$ cat src/rtl/mul_csv_rr_sched.sv
// mul_csv_rr_sched: round-robin scheduler sharing one carry-save multiplier among NumReq requesters.
// Latency: 2 cycles from request handshake to rsp_valid_o; one request per cycle sustained.
// Backpressure: rsp_ready_i low stalls R, then O; requester ready bits drop once O cannot advance.
//
// Ports:
//   clk_i, rst_i                    clock, synchronous active-high reset
//   req_valid_i / req_ready_o       per-requester handshake (ready is one-hot or zero)
//   req_xs_i, req_xc_i, req_y_i     packed per-requester operands, requester i at slice i
//   rsp_valid_o / rsp_ready_i       response handshake
//   rsp_id_o, rsp_ps_o, rsp_pc_o    owning requester and carry-save product
//   rsp_ovf_o                       XS+XC carried out of WidthX bits

// MulCsvUns: unsigned (XS+XC)*Y returned in carry-save form (PS+PC = product mod 2^(WidthX+WidthY)).
// Latency: combinational.
// Backpressure: none.
//
// Ports: i_xs, i_xc (carry-save multiplier), i_y (multiplicand), o_ps/o_pc (carry-save product).
// Speed==0 reduces every partial product through one CSA chain; Speed!=0 reduces the XS and XC
// partial products in two parallel chains merged by a final 4:2 step, roughly halving the depth.
module MulCsvUns #(
  parameter int WidthX = 8,
  parameter int WidthY = 8,
  parameter int Speed  = 2
) (
  input  logic [WidthX-1:0]        i_xs,
  input  logic [WidthX-1:0]        i_xc,
  input  logic [WidthY-1:0]        i_y,
  output logic [WidthX+WidthY-1:0] o_ps,
  output logic [WidthX+WidthY-1:0] o_pc
);

  localparam int PW = WidthX + WidthY;

  // 3:2 compressor; returns {sum, carry} with the carry already shifted into weight position.
  function automatic logic [2*PW-1:0] csa(input logic [PW-1:0] a,
                                          input logic [PW-1:0] b,
                                          input logic [PW-1:0] c);
    logic [PW-1:0] s;
    logic [PW-1:0] m;
    s = a ^ b ^ c;
    m = (a & b) | (a & c) | (b & c);
    return {s, m << 1};
  endfunction

  always_comb begin
    logic [PW-1:0]   s_a;
    logic [PW-1:0]   c_a;
    logic [PW-1:0]   s_b;
    logic [PW-1:0]   c_b;
    logic [PW-1:0]   pp;
    logic [2*PW-1:0] t;
    s_a = '0;
    c_a = '0;
    s_b = '0;
    c_b = '0;
    pp  = '0;
    t   = '0;
    for (int i = 0; i < WidthX; i++) begin
      pp  = i_xs[i] ? (PW'(i_y) << i) : '0;
      t   = csa(s_a, c_a, pp);
      s_a = t[2*PW-1:PW];
      c_a = t[PW-1:0];
      pp  = i_xc[i] ? (PW'(i_y) << i) : '0;
      if (Speed == 0) begin
        t   = csa(s_a, c_a, pp);
        s_a = t[2*PW-1:PW];
        c_a = t[PW-1:0];
      end else begin
        t   = csa(s_b, c_b, pp);
        s_b = t[2*PW-1:PW];
        c_b = t[PW-1:0];
      end
    end
    if (Speed != 0) begin
      t   = csa(s_a, c_a, s_b);
      s_a = t[2*PW-1:PW];
      c_a = t[PW-1:0];
      t   = csa(s_a, c_a, c_b);
      s_a = t[2*PW-1:PW];
      c_a = t[PW-1:0];
    end
    o_ps = s_a;
    o_pc = c_a;
  end

endmodule

module mul_csv_rr_sched #(
  parameter  int WidthX = 8,
  parameter  int WidthY = 8,
  parameter  int NumReq = 4,
  parameter  int Speed  = 2,
  localparam int IdW    = $clog2(NumReq)
) (
  input  logic                       clk_i,
  input  logic                       rst_i,
  input  logic [NumReq-1:0]          req_valid_i,
  output logic [NumReq-1:0]          req_ready_o,
  input  logic [NumReq*WidthX-1:0]   req_xs_i,
  input  logic [NumReq*WidthX-1:0]   req_xc_i,
  input  logic [NumReq*WidthY-1:0]   req_y_i,
  output logic                       rsp_valid_o,
  input  logic                       rsp_ready_i,
  output logic [IdW-1:0]             rsp_id_o,
  output logic [WidthX+WidthY-1:0]   rsp_ps_o,
  output logic [WidthX+WidthY-1:0]   rsp_pc_o,
  output logic                       rsp_ovf_o
);

  localparam int PW = WidthX + WidthY;

  // Round-robin pointer
  logic [IdW-1:0]    r_ptr;

  // Stage O: registered operands feeding the multiplier
  logic              r_op_vld;
  logic [IdW-1:0]    r_op_id;
  logic [WidthX-1:0] r_op_xs;
  logic [WidthX-1:0] r_op_xc;
  logic [WidthY-1:0] r_op_y;
  logic              r_op_ovf;

  // Stage R: registered product, drives the response port directly
  logic              r_res_vld;
  logic [IdW-1:0]    r_res_id;
  logic [PW-1:0]     r_res_ps;
  logic [PW-1:0]     r_res_pc;
  logic              r_res_ovf;

  logic              w_r_adv;
  logic              w_o_adv;
  logic              w_any_vld;
  logic              w_hs;
  logic [IdW-1:0]    w_gnt_id;
  logic [WidthX-1:0] w_xs;
  logic [WidthX-1:0] w_xc;
  logic [WidthY-1:0] w_y;
  logic              w_ovf;
  logic [PW-1:0]     w_ps;
  logic [PW-1:0]     w_pc;

  // R frees up when empty or being consumed this cycle; O frees up when R can take its content.
  assign w_r_adv = !r_res_vld || rsp_ready_i;
  assign w_o_adv = !r_op_vld || w_r_adv;

  // Search ptr, ptr+1, ... (mod NumReq); iterating from the far end lets the nearest valid win.
  always_comb begin
    logic [IdW:0] idx;
    w_any_vld = 1'b0;
    w_gnt_id  = '0;
    idx       = '0;
    for (int k = NumReq - 1; k >= 0; k--) begin
      idx = {1'b0, r_ptr} + (IdW+1)'(k);
      if (idx >= (IdW+1)'(NumReq)) begin
        idx = idx - (IdW+1)'(NumReq);
      end
      if (req_valid_i[idx[IdW-1:0]]) begin
        w_any_vld = 1'b1;
        w_gnt_id  = idx[IdW-1:0];
      end
    end
  end

  // Reset gating keeps every ready bit low while rst_i is asserted.
  assign w_hs        = w_any_vld && w_o_adv && !rst_i;
  assign req_ready_o = w_hs ? (NumReq'(1) << w_gnt_id) : '0;

  always_comb begin
    w_xs = '0;
    w_xc = '0;
    w_y  = '0;
    for (int i = 0; i < NumReq; i++) begin
      if (w_gnt_id == IdW'(i)) begin
        w_xs = req_xs_i[i*WidthX +: WidthX];
        w_xc = req_xc_i[i*WidthX +: WidthX];
        w_y  = req_y_i[i*WidthY +: WidthY];
      end
    end
  end

  // Carry out of XS+XC at WidthX bits.
  assign w_ovf = 1'(({1'b0, w_xs} + {1'b0, w_xc}) >> WidthX);

  MulCsvUns #(
    .WidthX (WidthX),
    .WidthY (WidthY),
    .Speed  (Speed)
  ) u_mul (
    .i_xs (r_op_xs),
    .i_xc (r_op_xc),
    .i_y  (r_op_y),
    .o_ps (w_ps),
    .o_pc (w_pc)
  );

  always_ff @(posedge clk_i) begin
    if (rst_i) begin
      r_ptr     <= '0;
      r_op_vld  <= 1'b0;
      r_op_id   <= '0;
      r_op_xs   <= '0;
      r_op_xc   <= '0;
      r_op_y    <= '0;
      r_op_ovf  <= 1'b0;
      r_res_vld <= 1'b0;
      r_res_id  <= '0;
      r_res_ps  <= '0;
      r_res_pc  <= '0;
      r_res_ovf <= 1'b0;
    end else begin
      if (w_o_adv) begin
        r_op_vld <= w_hs;
        if (w_hs) begin
          r_op_id  <= w_gnt_id;
          r_op_xs  <= w_xs;
          r_op_xc  <= w_xc;
          r_op_y   <= w_y;
          r_op_ovf <= w_ovf;
          r_ptr    <= (w_gnt_id == IdW'(NumReq - 1)) ? '0 : w_gnt_id + 1'b1;
        end
      end
      // Loading R on the same edge a response is consumed gives bubble-free throughput.
      if (w_r_adv) begin
        r_res_vld <= r_op_vld;
        r_res_id  <= r_op_id;
        r_res_ps  <= w_ps;
        r_res_pc  <= w_pc;
        r_res_ovf <= r_op_ovf;
      end
    end
  end

  assign rsp_valid_o = r_res_vld;
  assign rsp_id_o    = r_res_id;
  assign rsp_ps_o    = r_res_ps;
  assign rsp_pc_o    = r_res_pc;
  assign rsp_ovf_o   = r_res_ovf;

endmodule

$ cat config.mk
export PLATFORM = ihp-sg13g2
export DESIGN_NAME = mul_csv_rr_sched
export DESIGN_NICKNAME = d
export VERILOG_FILES = /design/src/rtl/mul_csv_rr_sched.sv
export SDC_FILE = /design/constraint.sdc
export NUM_CORES = 1
export LEC_CHECK = 0
export BUFFER_PORTS_ARGS = -buffer_cell sg13g2_buf_2
export CORE_ASPECT_RATIO = 1.2
export CORE_MARGIN = 18
export CORE_UTILIZATION = 45
export CTS_BUF_LIST = sg13g2_buf_4 sg13g2_buf_8 sg13g2_buf_16
export DETAILED_ROUTE_END_ITERATION = 16
export SLEW_MARGIN = 20
export SYNTH_ARGS = -nofsm -noshare
export SYNTH_HDL_FRONTEND = slang
export SYNTH_SLANG_ARGS = --single-unit
$ cat constraint.sdc
create_clock -name clk_i -period 6.6 [get_ports clk_i]
set_clock_uncertainty 0.05 [all_clocks]
set_input_delay 0.66 -clock clk_i [delete_from_list [all_inputs] [get_ports clk_i]]
set_output_delay 0.66 -clock clk_i [all_outputs]
set_load 0.005 [all_outputs]
==> results.py, run 1 <==
metrics = {
    "run_status": {
        "status": "finished with violations",
        "violations": "max-fanout violations",
    },
    "power": {
        "pwr-share-comb": 0.533,
        "cellPowerDensity_nw_per_um2": 123.3,
        "p_clk_frac": 0.202,
        "p_sw_mw": 0.9892,
        "p_leak_nw": 1418,
        "max-vdd-ir-drop_mv": 3.488,
        "sw_frac_of_total": 0.3916,
        "seqPwrFrac": 0.265,
        "internal_power_mw": 1.536,
    },
    "yosys": {
        "ys_types": 43,
        "synth_seq_area_share": 0.1643,
        "synth_comb_area_leader": "simple AND/OR/NAND/NOR gates",
        "muxShareOfSynthArea": 0.06420,
        "synth_area_um2": 19080,
        "ys_ff_latch": 64,
        "synth-xor-area-share": 0.1027,
        "netlist_instances": 1582,
        "yosys_warnings": 1,
        "synth_compound_area_frac": 0.2357,
        "avgSynthCellArea_um2": 12.06,
        "synth_simple_gate_area_share": 0.3041,
    },
    "sta": {
        "fin_hold_ws_ps": 243.5,
        "rsz0062_at_grt": "no",
        "setup_violations": 0,
        "fmax_mhz": 269.1,
        "drv_slew": 0,
        "hold_viol": 0,
        "finalCritPeriodShare": 0.5630,
        "worst_slew_pin_slew_ps": 558.8,
        "setup_tns_ps": 0,
        "drv_fanout": 1,
        "max-slew-margin-rel": 0.7772,
        "period_needed_ps": 3716,
    },
    "route": {
        "vias_per_cell": 6.517,
        "wl_metal3_um": 20600,
        "route.detailed.drc": 0,
        "metal2_length_um": 22210,
        "vias": 11444,
        "wl_per_cell_um": 25.85,
        "wl_metal4_um": 2577,
        "drtIter0Drc": 716,
        "ant_nets": 0,
        "totalWireLength_um": 45400,
        "highest_layer": "Metal5",
        "first_pass_iters": 5,
    },
    "cts": {
        "numCtsBuffers": 17,
        "postCtsSetupBuffers": 0,
        "post_cts_resized": 0,
        "root_buffer": "buf_8",
        "path_clk_slew_ps": 30,
        "ctsHoldBuffers": 0,
        "cts_max_level": 4,
        "cts_tree": "built",
        "cts_buffer_depth": 2,
        "clock_latency_ps": 300,
        "cts.sinks": 64,
    },
    "worst_setup_path": {
        "critPathRequiredTime_ps": 6720,
        "slowest_delay_ps": 260,
        "regToRegStartpoint": "r_op_y[6]$_SDFFE_PP0P_",
        "path_cells": "buf_1 -> buf_1 -> buf_1 -> buf_1 -> and2_1 -> nor3_2 -> a221oi_1 -> a221oi_1 -> or3_1 -> a21o_1 -> xnor2_1 -> a221oi_1 -> nor4_2 -> xnor2_1 -> xnor2_1 -> or4_1 -> nand4_1 -> xor2_1 -> o21ai_1",
        "slowest_stage": "a221oi_1",
        "cp-startpoint": "r_op_y[6]$_SDFFE_PP0P_",
        "setup.worst_path.start_class": "flip-flop",
        "crit_path_frequent_cell": "buf_1",
        "cp.arrival_ps": 3840,
        "end_kind": "flip-flop",
        "path_class": "reg -> reg",
        "worstPathMaxFanout": 8,
    },
    "die": {
        "fp.dieW_um": 224.0,
        "rows": 59,
        "num_tap_cells": 0,
        "die_h_um": 261.6,
        "io_pins": 143,
        "coreArea_um2": 41860,
        "die-area_um2": 58580,
        "start_util": 0.4558,
    },
    "grt": {
        "globalRouteOverflowTotal": 0,
        "antenna_found_initial": 0,
        "grt_max_degree": 17,
        "grt_pass1_wl_um": 71500,
        "grt_pass1_vias": 11211,
        "track_usage": 0.1014,
    },
    "final_layout": {
        "final_layout_size_suffix_gt1_frac": 0.1088,
        "layout.nets": 1861,
        "final_util": 0.4894,
        "area_growth_pct": 7.361,
        "n_antenna_cell": 0,
        "stdcell_count": 1756,
    },
    "job": {
        "drv_cap": 0,
    },
    "place": {
        "hpwlAfterDp_um": 37580,
        "placedCellCount": 1739,
        "port_buffers": 140,
        "gp_congestion": 0.6129,
    },
    "worst_hold_path": {
        "hp-start": "rsp_ovf_o$_SDFFE_PP0P_",
        "hp-class": "reg -> reg",
    },
}
-- worst paths after layout --
path / slack (ps) / cells after the start / end
max: 2880 / 19 / rsp_ps_o[9]$_SDFFE_PP0P_
min: 240 / 2 / rsp_ovf_o$_SDFFE_PP0P_
max reg2reg: 2880 / 19 / rsp_ps_o[9]$_SDFFE_PP0P_
min reg2reg: 240 / 2 / rsp_ovf_o$_SDFFE_PP0P_
-- worst max-delay path, delay by kind of cell, from the launching register on --
kind                   cells  cell delay, ps
flip-flops                 1             240
buffers and inverters      4             700
AO/OA/AOI/OAI              5             860
AND/OR/NAND/NOR            6             950
XOR/XNOR                   4             780
-- per-layer routing --
metal | global-route usage | up-vias
Metal2 | 0.2461 | 5253
Metal1 | - | 5839
Metal3 | 0.1626 | 348
Metal4 | 0.006794 | 4
Metal5 | 0 | -
-- flip-flops by register name, summed over array words and instances (netlist names) --
| name | flops |
|---|---|
| r_op_id | 2 |
| r_op_ovf | 1 |
| r_op_vld | 1 |
| r_op_xc | 8 |
| r_op_xs | 8 |
| r_op_y | 8 |
| r_ptr | 2 |
| rsp_id_o | 2 |
| rsp_ovf_o | 1 |
| rsp_pc_o | 14 |
| rsp_ps_o | 16 |
| rsp_valid_o | 1 |
-- Yosys cell counts (all sizes together) --
cell type | count | area (um^2)
buf | 194 | 2146
nand2 | 165 | 1212
a21oi | 163 | 1539
o21ai | 149 | 1352
nor2 | 142 | 1038
xnor2 | 95 | 1379
nor3 | 74 | 693.1
nand3 | 70 | 635.0
a21o | 68 | 867.3
dfrbpq | 64 | 3135
inv | 51 | 299.4
xor2 | 40 | 580.6
and2 | 36 | 326.6
a22oi | 32 | 347.2
nand4 | 29 | 315.7
nand2b | 28 | 259.5
a221oi | 27 | 391.9
mux4 | 24 | 914.5
nand3b | 24 | 304.8
nor4 | 20 | 239.5
mux2 | 17 | 310.3
nor2b | 16 | 145.2
or2 | 16 | 145.2
and3 | 14 | 177.8
and4 | 8 | 116.1
or4 | 8 | 116.1
or3 | 6 | 76.20
tiehi | 1 | 7.258
tielo | 1 | 7.258
-- cell type report --
class,count,area [um^2]
inverter,51,299.4
clock buffer,17,749.3
sequential,64,3135
timing repair buffer,287,2337
multi-input combinational,1271,13480
tie,66,479.0
fill,2614,21370
-- cells in the final DEF (no fill, tap or decap), types with 14 or more instances in the layout --
master    instances
nand2_1         161
a21oi_1         152
o21ai_1         149
buf_1           147
nor2_1          140
buf_2           140
xnor2_1          95
nor3_1           71
nand3_1          70
a21o_1           66
dfrbpq_1         64
tiehi            64
inv_1            43
xor2_1           40
and2_1           36
a22oi_1          32
nand4_1          29
a221oi_1         27
nand2b_1         27
nand3b_1         24
mux4_1           24
nor4_1           18
nor2b_1          16
or2_1            16
mux2_1           16
buf_16           16
and3_1           14
-- power by group through the flow --
stage | sequential [mW] | combinational, mW | clock, mW
2_1_floorplan | 0.650 | 1.14 | 0
4_1_cts | 0.670 | 1.34 | 0.522
3_5_place_dp | 0.674 | 1.34 | 0
3_3_place_gp | 0.672 | 1.32 | 0
6_report | 0.669 | 1.35 | 0.510
5_1_grt | 0.677 | 1.50 | 0.540
-- logic make-up (layout without fill, tap and decap cells) --
family	Yosys count	in the layout
buffers and inverters	245	355
flip-flops	64	64
AO/OA/AOI/OAI	439	439
other	2	66
AND/OR/NAND/NOR	656	656
multiplexers	41	41
XOR/XNOR	135	135
-- through the flow --
step                worst slack, ps  area, um^2  power [mW]
global placement               3055       19730       1.988
global route                   2576       20480       2.714
CTS                            2954       20480       2.535
floorplan                      3692       19540       1.791
detailed placement             2969       19730       2.012
finish                         2884       20480       2.526
Note: power is estimated with default switching activity, not from simulation.
==> run 2, diff against run 1 <==
ABC_AREA = 1   (was unset)
PLACE_DENSITY = 0.65   (was unset)
clock period = 3.5 ns   (was 6.6 ns; I/O delays follow)
==> run 2 against run 1 <==
- the run still ends with max-fanout violations unresolved
- combinational power increased to 2.8 times the previous value
- largest cell class unchanged
- non-clock buffer count is 74 lower
- sequential cell count did not move
- final cell count down 16%
- setup slack got worse by 2200 ps
- area after synthesis down 27%
- first-iteration DRC count is 46% lower
- utilization grew 4.6 points
- fmax rose by 30%
- sequential power increased by 130%
- global-route usage is 0.85 points lower
- total power up 150%
==> results.py, run 2 <==
metrics = {
    "run_status": {
        "status": "finished with violations",
        "violations": "max-fanout violations",
    },
    "route": {
        "totalWireLength_um": 31140,
        "wl_metal3_um": 13280,
        "wl_metal4_um": 1213,
        "vias_per_cell": 5.582,
        "metal2_length_um": 16640,
        "route.detailed.drc": 0,
        "first_pass_iters": 4,
        "vias": 8278,
        "wl_per_cell_um": 20.99,
        "drtIter0Drc": 388,
        "ant_nets": 0,
    },
    "cts": {
        "postCtsSetupBuffers": 0,
        "clock_latency_ps": 290,
        "ctsHoldBuffers": 0,
        "cts.sinks": 64,
        "cts_tree": "built",
        "cts_max_level": 4,
        "cts_buffer_depth": 2,
        "post_cts_resized": 0,
        "numCtsBuffers": 17,
        "path_clk_slew_ps": 30,
        "root_buffer": "buf_8",
    },
    "yosys": {
        "synth_top_cell_area_share": 0.2261,
        "yosys_warnings": 1,
        "ys_ff_latch": 64,
        "synth_top_area_cell": "dfrbpq_1",
        "netlist_instances": 1256,
        "ys_types": 33,
        "synth.area.top_cells": "dfrbpq_1, nand2_1, a21oi_1",
        "avgSynthCellArea_um2": 11.04,
        "synth_seq_area_share": 0.2261,
        "yosysMostFrequentCell": "nand2_1",
        "ys.flop_type": "dfrbpq_1",
        "synth_area_um2": 13870,
        "synthTopCellsByCount": "nand2_1, a21oi_1, inv_1, xnor2_1",
    },
    "power": {
        "cellPowerDensity_nw_per_um2": 383.7,
        "p_sw_mw": 2.723,
        "p_leak_nw": 939.2,
        "internal_power_mw": 3.479,
        "p_clk_frac": 0.155,
        "seqPwrFrac": 0.243,
        "max-vdd-ir-drop_mv": 15.71,
        "sw_frac_of_total": 0.4390,
        "power_mw": 6.203,
        "pwr-share-comb": 0.602,
    },
    "place": {
        "port_buffers": 140,
        "hpwlAfterDp_um": 26290,
        "gp_congestion": 0.6167,
        "dpl_cell_area_um2": 15420,
    },
    "final_layout": {
        "mostFrequentLayoutCells": "nand2_1, buf_2, a21oi_1, inv_1, xnor2_1",
        "layout.nets": 1588,
        "n_antenna_cell": 0,
        "area_growth_pct": 16.57,
        "final_layout_size_suffix_gt1_frac": 0.1510,
        "final_util": 0.5352,
        "layout_commonest_cell": "nand2_1",
        "fillCellCount": 1899,
        "design_area_um2": 16170,
        "largest_reg_flops": 16,
    },
    "sta": {
        "hold_viol": 0,
        "period_needed_ps": 2863,
        "setup_tns_ps": 0,
        "drv_slew": 0,
        "drv_fanout": 1,
        "finalCritPeriodShare": 0.8180,
        "worst_slew_pin_slew_ps": 314.6,
        "setup_violations": 0,
        "max-slew-margin-rel": 0.8745,
        "rsz0062_at_grt": "no",
        "fmax_mhz": 349.3,
        "fin_hold_ws_ps": 237.8,
    },
    "grt": {
        "track_usage": 0.09293,
        "globalRouteOverflowTotal": 0,
        "grt_pass1_vias": 7966,
        "grt_max_degree": 17,
        "antenna_found_initial": 0,
        "grt_pass1_wl_um": 48940,
    },
    "worst_hold_path": {
        "hp-start": "req_y_i[26]",
        "hp-class": "in -> reg",
    },
    "die": {
        "start_util": 0.4591,
        "fp.dieW_um": 196.3,
        "io_pins": 143,
        "num_tap_cells": 0,
        "die-area_um2": 44810,
        "die_h_um": 228.3,
        "coreArea_um2": 30210,
        "rows": 50,
    },
    "worst_setup_path": {
        "cp-startpoint": "r_op_y[5]$_SDFFE_PP0P_",
        "critPathRequiredTime_ps": 3640,
        "setup.worst_path.start_class": "flip-flop",
        "path_class": "reg -> reg",
        "worstPathMaxFanout": 6,
        "end_kind": "flip-flop",
        "regToRegStartpoint": "r_op_y[5]$_SDFFE_PP0P_",
        "cp.arrival_ps": 3000,
    },
    "job": {
        "drv_cap": 0,
    },
}
## run 2: kinds of logic (layout without fill, tap and decap cells)
| kind of cell | count (synthesis) | after routing | share of synthesized area |
|---|---|---|---|
| simple gates | 628 | 628 | 0.3721 |
| xor+xnor | 106 | 106 | 0.1109 |
| buf+inv | 182 | 345 | 0.09708 |
| compound gates | 274 | 274 | 0.1927 |
| other cells | 2 | 66 | 0.001047 |
| flops | 64 | 64 | 0.2261 |
## run 2: critical path, stage by stage, from the launching register on
cell	delay, ps
dfrbpq_1	250
buf_1	170
nand2_2	100
nor2_2	100
nand3_1	90
nand3_1	80
nand3_1	170
nand3_1	110
nand3_1	170
nand3_1	100
nand3_1	160
nand3_1	100
nand3_1	170
nand3_1	150
nand2_1	100
nand2b_2	60
nand2_2	50
xnor2_1	120
nor2_2	70
nand3_1	160
nand3_1	80
nor2b_2	130
nor2b_2	30
## run 2: metrics by stage
stage               setup WS, ps  instances
floorplan                   1156       1320
global placement           751.9       1466
detailed placement         661.8       1466
CTS                        630.5       1483
global route               288.0       1483
finish                     637.1       1483
## run 2: worst paths after layout
kind / cells past startpoint / slack (ps) / to
worst max-delay path: 22 / 640 / rsp_ps_o[8]$_SDFFE_PP0P_
worst min-delay path: 3 / 240 / r_op_y[2]$_SDFFE_PP0P_
worst max register to register: 22 / 640 / rsp_ps_o[8]$_SDFFE_PP0P_
worst min register to register: 2 / 240 / rsp_ovf_o$_SDFFE_PP0P_
## run 2: metal layers
metal | track usage | up-vias | share of wire
Metal4 | 0.0001005 | 0 | 0.039
Metal2 | 0.2453 | 3624 | 0.53
Metal3 | 0.1393 | 160 | 0.43
Metal5 | 0 | - | 0
Metal1 | - | 4494 | -
## run 2: power groups by stage
| stage | clock [mW] | combinational [mW] | sequential, mW |
|---|---|---|---|
| floorplan | 0 | 3.05 | 1.41 |
| global placement | 0 | 3.68 | 1.52 |
| detailed placement | 0 | 3.73 | 1.52 |
| CTS | 0.982 | 3.75 | 1.51 |
| global route | 1.01 | 4.20 | 1.54 |
| finish | 0.960 | 3.74 | 1.51 |
## run 2: cell type report
cell class                      instances  area (um^2)  area share
Sequential cell                        64         3135      0.1939
Timing Repair Buffer                  213         1802      0.1114
Tie cell                               66        479.0     0.02963
Multi-Input combinational cell       1008         9373      0.5797
Clock buffer                           17        749.3     0.04635
Inverter                              115        629.6     0.03894
